--- config.mk ---
export PLATFORM = asap7
export DESIGN_NAME = pool1_ctrl
export DESIGN_NICKNAME = d
export VERILOG_FILES = /design/src/rtl/lenet_pkg.sv /design/src/rtl/pool_win_addr_gen.sv /design/src/rtl/pool1_ctrl.sv
export SDC_FILE = /design/constraint.sdc
export NUM_CORES = 1
export LEC_CHECK = 0
export BUFFER_PORTS_ARGS = -buffer_cell BUFx2_ASAP7_75t_R
export CORE_ASPECT_RATIO = 0.5
export CORE_UTILIZATION = 45
export CORNER = WC
export DETAILED_ROUTE_END_ITERATION = 6
export PLACE_DENSITY = 0.7
export SYNTH_ARGS = -nofsm -noshare
export SYNTH_HDL_FRONTEND = slang
export SYNTH_SLANG_ARGS = --single-unit
--- constraint.sdc ---
# times in ps, capacitances in fF
create_clock -name clk -period 470 [get_ports clk]
set_input_delay 47 -clock clk [delete_from_list [all_inputs] [get_ports clk]]
set_output_delay 47 -clock clk [all_outputs]
set_load 1 [all_outputs]
--- src/rtl/lenet_pkg.sv ---
// Shared constants, state encoding and address-width helpers for the LeNet layer sequencers.
`timescale 1ns/1ps
package lenet_pkg;

  function automatic int addr_bits(input int depth);
    return (depth > 1) ? $clog2(depth) : 1;
  endfunction

  localparam int POOL1_MAP_W = 28;
  localparam int POOL1_OUT_W = POOL1_MAP_W / 2;
  localparam int POOL1_RA_W  = addr_bits(POOL1_MAP_W * POOL1_MAP_W);
  localparam int POOL1_WA_W  = addr_bits(POOL1_OUT_W * POOL1_OUT_W);

  typedef enum logic [1:0] {
    ST_IDLE  = 2'd0,
    ST_RUN   = 2'd1,
    ST_DRAIN = 2'd2,
    ST_DONE  = 2'd3
  } pool_state_t;

endpackage

--- src/rtl/pool_win_addr_gen.sv ---
// Walks non-overlapping 2x2 windows row by row and produces the f2 read address
// and f3 pixel index from running bases, so no multiplier is needed.
`timescale 1ns/1ps
module pool_win_addr_gen
  import lenet_pkg::*;
#(
  parameter int MAP_W = POOL1_MAP_W,
  parameter int OUT_W = MAP_W / 2,
  parameter int RA_W  = POOL1_RA_W,
  parameter int WA_W  = POOL1_WA_W
) (
  input  logic            clk,
  input  logic            rst_n,
  input  logic            clear,
  input  logic            step,
  output logic [RA_W-1:0] raddr,
  output logic [WA_W-1:0] waddr,
  output logic [1:0]      phase,
  output logic            last
);

  localparam int CW = addr_bits(OUT_W);

  logic [CW-1:0]   col;
  logic [CW-1:0]   row;
  logic [1:0]      p;
  logic [RA_W-1:0] win_base;
  logic [WA_W-1:0] pix;
  logic [RA_W-1:0] offset;
  logic            col_end;
  logic            row_end;

  assign col_end = (col == CW'(OUT_W - 1));
  assign row_end = (row == CW'(OUT_W - 1));
  assign last    = (p == 2'd3) && col_end && row_end;

  // Advance phase every read; at the end of a window move to the next window,
  // jumping down two map rows when the column wraps, and fold back to zero after the last one.
  always_ff @(posedge clk or negedge rst_n) begin
    if (!rst_n) begin
      col      <= '0;
      row      <= '0;
      p        <= '0;
      win_base <= '0;
      pix      <= '0;
    end else if (clear) begin
      col      <= '0;
      row      <= '0;
      p        <= '0;
      win_base <= '0;
      pix      <= '0;
    end else if (step) begin
      p <= p + 2'd1;
      if (p == 2'd3) begin
        if (last) begin
          col      <= '0;
          row      <= '0;
          win_base <= '0;
          pix      <= '0;
        end else if (col_end) begin
          col      <= '0;
          row      <= row + CW'(1);
          win_base <= win_base + RA_W'(MAP_W + 2);
          pix      <= pix + WA_W'(1);
        end else begin
          col      <= col + CW'(1);
          win_base <= win_base + RA_W'(2);
          pix      <= pix + WA_W'(1);
        end
      end
    end
  end

  // Offset of the current window element: top-left, top-right, bottom-left, bottom-right.
  always_comb begin
    offset = '0;
    case (p)
      2'd0:    offset = '0;
      2'd1:    offset = RA_W'(1);
      2'd2:    offset = RA_W'(MAP_W);
      default: offset = RA_W'(MAP_W + 1);
    endcase
  end

  assign raddr = win_base + offset;
  assign waddr = pix;
  assign phase = p;

endmodule

--- src/rtl/pool1_ctrl.sv ---
// Pool1 sequencer: FSM issuing f2 reads for every 2x2 window, plus the delay
// pipeline that lines up the clear marker and f3 writes with RAM and pool latency.
`timescale 1ns/1ps
module pool1_ctrl
  import lenet_pkg::*;
#(
  parameter int MAP_W = POOL1_MAP_W,
  parameter int OUT_W = MAP_W / 2,
  parameter int RA_W  = POOL1_RA_W,
  parameter int WA_W  = POOL1_WA_W
) (
  input  logic            clk,
  input  logic            rst_n,
  input  logic            pool1_start,
  output logic            pool1_busy,
  output logic            pool1_done,
  output logic            f2_ren,
  output logic [RA_W-1:0] f2_raddr,
  output logic            pool1_clr,
  output logic            f3_wen,
  output logic [WA_W-1:0] f3_waddr
);

  pool_state_t     state_q;
  pool_state_t     state_d;
  logic            gen_clear;
  logic            gen_step;
  logic            gen_last;
  logic [1:0]      gen_phase;
  logic [RA_W-1:0] gen_raddr;
  logic [WA_W-1:0] gen_waddr;
  logic            clr_d1;
  logic            wen_d1;
  logic            wen_d2;
  logic [WA_W-1:0] waddr_d1;
  logic [WA_W-1:0] waddr_d2;

  assign gen_clear = (state_q == ST_IDLE);
  assign gen_step  = (state_q == ST_RUN);

  pool_win_addr_gen #(
    .MAP_W (MAP_W),
    .OUT_W (OUT_W),
    .RA_W  (RA_W),
    .WA_W  (WA_W)
  ) u_addr_gen (
    .clk   (clk),
    .rst_n (rst_n),
    .clear (gen_clear),
    .step  (gen_step),
    .raddr (gen_raddr),
    .waddr (gen_waddr),
    .phase (gen_phase),
    .last  (gen_last)
  );

  // State register.
  always_ff @(posedge clk or negedge rst_n) begin
    if (!rst_n) state_q <= ST_IDLE;
    else        state_q <= state_d;
  end

  // Next state: start only from idle, drain until the final write has gone out.
  always_comb begin
    state_d = state_q;
    case (state_q)
      ST_IDLE:  if (pool1_start) state_d = ST_RUN;
      ST_RUN:   if (gen_last)    state_d = ST_DRAIN;
      ST_DRAIN: if (wen_d2)      state_d = ST_DONE;
      default:                   state_d = ST_IDLE;
    endcase
  end

  // State-decoded outputs; the read address is held at zero outside the read phase.
  always_comb begin
    pool1_busy = (state_q != ST_IDLE);
    pool1_done = (state_q == ST_DONE);
    f2_ren     = (state_q == ST_RUN);
    f2_raddr   = (state_q == ST_RUN) ? gen_raddr : '0;
  end

  // Clear marker trails the first read by one cycle (RAM latency); the write trails
  // the last read by two (RAM latency plus the pool register), with its pixel index.
  always_ff @(posedge clk or negedge rst_n) begin
    if (!rst_n) begin
      clr_d1   <= 1'b0;
      wen_d1   <= 1'b0;
      wen_d2   <= 1'b0;
      waddr_d1 <= '0;
      waddr_d2 <= '0;
    end else begin
      clr_d1   <= gen_step && (gen_phase == 2'd0);
      wen_d1   <= gen_step && (gen_phase == 2'd3);
      wen_d2   <= wen_d1;
      waddr_d1 <= gen_waddr;
      waddr_d2 <= waddr_d1;
    end
  end

  assign pool1_clr = clr_d1;
  assign f3_wen    = wen_d2;
  assign f3_waddr  = waddr_d2;

endmodule

# Word-level counts from Yosys, hierarchy flattened
# Index checks and enable logic that the tools add are counted.
# classes
add_sub_neg,7
eq_ne,11
muxes,27
reduce_logical,13
# op_table
operator,n
10-bit two-way mux,6
4-bit two-way mux,10
8-bit two-way mux,4
5-bit one-hot mux with 3 select lines,1
"10-bit by 2-bit adder with 10-bit output, second input constant",1
10-bit by 5-bit adder with 10-bit output,1
"10-bit by 5-bit adder with 10-bit output, second input constant",1
2-bit two-way mux,5
"4-bit by 1-bit adder with 4-bit output, second input constant",2
"8-bit by 1-bit adder with 8-bit output, second input constant",1
"2-bit equality test, second input constant",4
"4-bit equality test, second input constant",2
2-bit one-hot mux with 3 select lines,1
3-bit AND reduction,2
2-bit nonzero test,3
"2-bit by 1-bit equality test with 1-bit output, second input constant",2
1-bit logical AND,4
2-bit logical NOT,2
"2-bit != test, second input constant",2
3-bit nonzero test,1
"2-bit by 1-bit adder with 2-bit output, second input constant",1
"2-bit by 1-bit != test with 1-bit output, second input constant",1
2-bit AND reduction,1
# word_totals
register_bits,49
in_bits,3
output_inout_bits,23

# Logic depth before layout (Yosys ltp)
# depth
depth_word,7
ltp_mapped,8
ltp_nobuf,5

# Modules after synthesis
# A second synthesis with hierarchy kept.
# unflattened
cells_unflattened,243
hier_area_um2,36.800
# by_module_without_submodules
module,n_inst,cells_each,area_each_um2,seq_area_each_um2
pool_win_addr_gen,1,175,25.675,10.235
pool1_ctrl,1,68,11.125,7.961

# Least setup slack after synthesis
# Ideal clock, no wire load.
# synth_path
path_type,register to register
from,register u_addr_gen.col[0]
to,register u_addr_gen.row[2]
setup_time_ps,10.9
arrival_ps,404.6
setup_slack_ps,54.5
stages_incl_launch_ff,8
n_path_buf,2
period_less_slack_ps,415.5
cell_sequence,DFFASRHQNx1 OR2x6 OR3x2 AO21x1 BUFx6f AO21x1 AO32x1 BUFx3
# synth_between
elab_chain_cells,7
elab_cells_between_ends,9
classes_between,eq/ne: 1; mux: 4; reduce/logical: 4
# synth_lines
element,line,text
"start, declared",pool_win_addr_gen.sv:24,logic [CW-1:0] col;
"start signal, assigned",pool_win_addr_gen.sv:66,col <= col + CW'(1);
4-bit equality test (*),pool_win_addr_gen.sv:33,assign col_end = (col == CW'(OUT_W - 1));
1-bit logical AND (2 in a row),pool_win_addr_gen.sv:35,assign last = (p == 2'd3) && col_end && row_end;
4-bit two-way mux,pool_win_addr_gen.sv:55,if (last) begin
4-bit two-way mux,pool_win_addr_gen.sv:54,if (p == 2'd3) begin
4-bit two-way mux,pool_win_addr_gen.sv:52,end else if (step) begin
4-bit two-way mux,pool_win_addr_gen.sv:46,end else if (clear) begin
"end signal, assigned",pool_win_addr_gen.sv:62,row <= row + CW'(1);
"end, declared",pool_win_addr_gen.sv:25,logic [CW-1:0] row;
# Every way passes the cells marked *; elsewhere a longest branch is shown, timed or not. The select of a mux whose other input is x is not followed.
# A chain may end at the register's enable or synchronous reset.

# Worst setup path after layout
# layout_path
from,register u_addr_gen.win_base[2]
to,output port f2_raddr[9]
# layout_between
elab_chain_cells,2
# layout_lines
element,line,text
"start, declared",pool_win_addr_gen.sv:27,logic [RA_W-1:0] win_base;
"start signal, assigned",pool_win_addr_gen.sv:63,win_base <= win_base + RA_W'(MAP_W + 2);
"start signal, assigned",pool_win_addr_gen.sv:67,win_base <= win_base + RA_W'(2);
10-bit by 5-bit adder with 10-bit output,pool_win_addr_gen.sv:85,assign raddr = win_base + offset;
10-bit two-way mux,pool1_ctrl.sv:79,f2_raddr = (state_q == ST_RUN) ? gen_raddr : '0;
"end, declared",pool1_ctrl.sv:18,"output logic [RA_W-1:0] f2_raddr,"
# Every way passes these cells.

==> impl_metrics.toml <==
[floorplanning]
rows = 23
die-area_um2 = 124
fp.dieW_um = 14.8
start_util_pct = 46.5
core-area_um2 = 79.1
ios = 26
fp.dieH_um = 8.39

[finish]
multiInputGateArea_um2 = 14.7
final_cells = 382
nFillCells = 402
syn_to_final_growth_pct = 17.6
drive_above_1_share_pct = 31.3
fin_area_um2 = 43.2
fin_nets = 339
num_antenna_cells = 0
seq_area_um2 = 18.2

[synth]
avgSynthCellArea_um2 = 0.146
netlist_instances = 252
synthArstFlopShare_pct = 100
ys_ff_latch = 48
syn_area_um2 = 36.8
ys_seq_area_share_pct = 49.5
yosys_warnings = 1
ys_types = 38
synth_flop_cell = "DFFASRHQNx1"

[setup_path]
setup.worst_path.start_class = "flop"
reg2reg_from = "u_addr_gen.win_base[2]"
critical_path_class = "flop to output port"
cp-startpoint = "u_addr_gen.win_base[2]"
max_stage_delay_ps = 106
critPathRequiredTime_ps = 423
cp.buffers_inverters = 1
cp_top_family = "simple AND/OR/NAND/NOR gates"
endpoint_kind = "output port"
crit_arrival_ps = 446
cp_cell_sequence = "AND3x1, OR3x1, OR4x1, XNOR2x1, AND2x2, BUFx3"
worst_path_max_delay_cell = "DFFASRHQNx1"
cp_max_fo = 4

[timing]
fmax_ghz = 2.03
finalSetupViolCount = 4
fin_crit_sh_pct = 105
setup_ws_ps = -22.9
slew_violations = 0
hold_ws_ps = 20.6
max-slew-margin-rel_pct = 55.5
tightest_slew_ps = 142
setup_tns_ps = -48.1
grt_setup_unrepaired = "yes"
min_period_ps = 493
hold_viol_final = 0
fin_skew_ps = 5.97

[clock_tree]
clk_latency_ps = 85
cts.sinks = 48
clkTransAtPathRegs_ps = 43
numCtsBuffers = 5
root_buffer = "BUFx4"
cts.path.max_buffers = 2
tritoncts = "done"
h-tree-depth = 2

[power]
power_uw = 345
powerDensity_nw_per_um2 = 7980
cellLeakagePower_uw = 0.423
worst_ir_drop_vdd_mv = 3.76

[route]
drtIter0Drc = 40
first_pass_iters = 2
vias_per_cell = 6.48
drc = 0
wirelength_um = 621
drt.antenna.violating_nets = 0
via_count = 2476
avgRoutedWirePerCell_um = 1.63

[global_route]
gr-total-overflow = 0
grt_pass1_wl_um = 1020
grt_max_degree = 32
grt_pass1_vias = 2271
track_usage_pct = 6.58

[outcome]
violations = "negative setup slack"
status = "finished with violations"

[flow_run]
drv_cap = 0

[placement]
place_inst = 362
dpl_cell_area_um2 = 41.1
routabilityCongestion = 0.546
portBuffers = 25
dp_hpwl_um = 461

[min_path]
hp-class = "input pin to async pin"
## placed cells by master, fill, tap and decap left out, types with 2 or more instances in the layout
cell	n
BUFx6f	2
NOR2x1	7
AND4x1	2
OR2x2	3
OA21x2	7
OR4x2	2
INVx1	44
BUFx3	5
OR4x1	4
OAI21x1	12
OA211x2	5
BUFx2	42
TIEHIx1	48
XNOR2x2	8
NAND2x1	7
AND2x2	11
AO32x1	4
XOR2x2	2
NOR2x2	2
OR5x1	5
OR3x1	9
BUFx4	5
INVx3	4
AO21x1	14
AND3x1	19
AO22x1	2
DFFASRHQNx1	48
## state kept, by name, summed over array words and instances, names as in the netlist
register / cells
u_addr_gen.win_base: 9
u_addr_gen.row: 4
u_addr_gen.col: 4
pool1_clr: 1
u_addr_gen.waddr: 8
u_addr_gen.phase: 2
waddr_d1: 8
f3_waddr: 8
wen_d1: 1
f3_wen: 1
state_q: 2
## cell families after synthesis
| family | after synthesis | synth area share, % |
|---|---|---|
| simple gates | 76 | 19.8 |
| other cells | 1 | 0.119 |
| compound gates | 48 | 14.7 |
| flops | 48 | 49.5 |
| xor+xnor | 11 | 4.84 |
| buf+inv | 67 | 10.5 |
| fa+ha+maj | 1 | 0.555 |
## worst reg2reg max path, stage by stage, from the launching register on
cell and delay [ps]:
DFFASRHQNx1 100, BUFx6f 34, BUFx2 47, INVx1 26
AO33x2 65, AOI22x1 55, OR5x1 56, AND3x1 36
## routing by layer
layer,vias to the layer above,GRT usage (%),wire length (um),share of wire (%)
M3,137,13.9,317,51
M1,935,-,-,-
M6,0,0,0,0
M7,-,0,0,0
M2,1381,13.7,225,36
M4,23,2.52,61,9.8
M5,0,1.98,16,2.6
## cell usage after synthesis (all sizes together) (5+ instances only)
cell	instances	share of area (%)
OA21	7	1.9
OR3	10	2.4
OA211	5	1.6
NOR2	9	2.3
INV	47	5.7
BUF	20	4.9
NAND2	7	1.7
AO21	14	3.3
OR5	5	1.6
XNOR2	9	4.0
AND3	19	4.5
DFFASRHQN	48	49
OR4	6	1.7
OAI21	12	3.8
AND2	11	2.6
## timing repair
item / in CTS / in global routing
hold buffers: 2 / 0
gates resized for setup: 12 / 0
pin swaps: 5 / 2
endpoints found under the hold margin: 17 / 0
setup buffers: 8 / 2
endpoints found under the setup margin: 6 / 6
## through the flow
stage                     setup slack, ps  utilization [%]
after floorplan                      54.5                -
after global placement               53.2             51.9
after detailed placement             48.9             51.9
after CTS                           -21.8             54.5
after global routing                -37.2             54.6
final                               -22.9             54.6
## cell type report
type | instances | share of cell area (%)
Inverter | 47 | 4.92
Timing Repair Buffer | 49 | 8.77
Clock inverter | 3 | 1.08
Sequential cell | 48 | 42.1
Tie cell | 48 | 4.86
Tap cell | 46 | 3.10
Multi-Input combinational cell | 136 | 34.0
Clock buffer | 5 | 1.18
## path summary, 6_finish.rpt
check                                              end  cells after the start  slack (ps)
max in group asynchronous                  f3_waddr[7]                      3         400
worst min register to register             f3_waddr[4]                      1          66
worst max-delay path                       f2_raddr[9]                      6         -23
min in group clk                            state_q[0]                      3          21
worst min-delay path                         pool1_clr                      3          21
worst max register to register  u_addr_gen.win_base[9]                      7          24
## report_power, final
group          internal [uW]  switching (uW)
logic                   83.5            70.4
clock network           17.9            31.9
registers                118            22.7
Power figures use the tool's default switching activity.
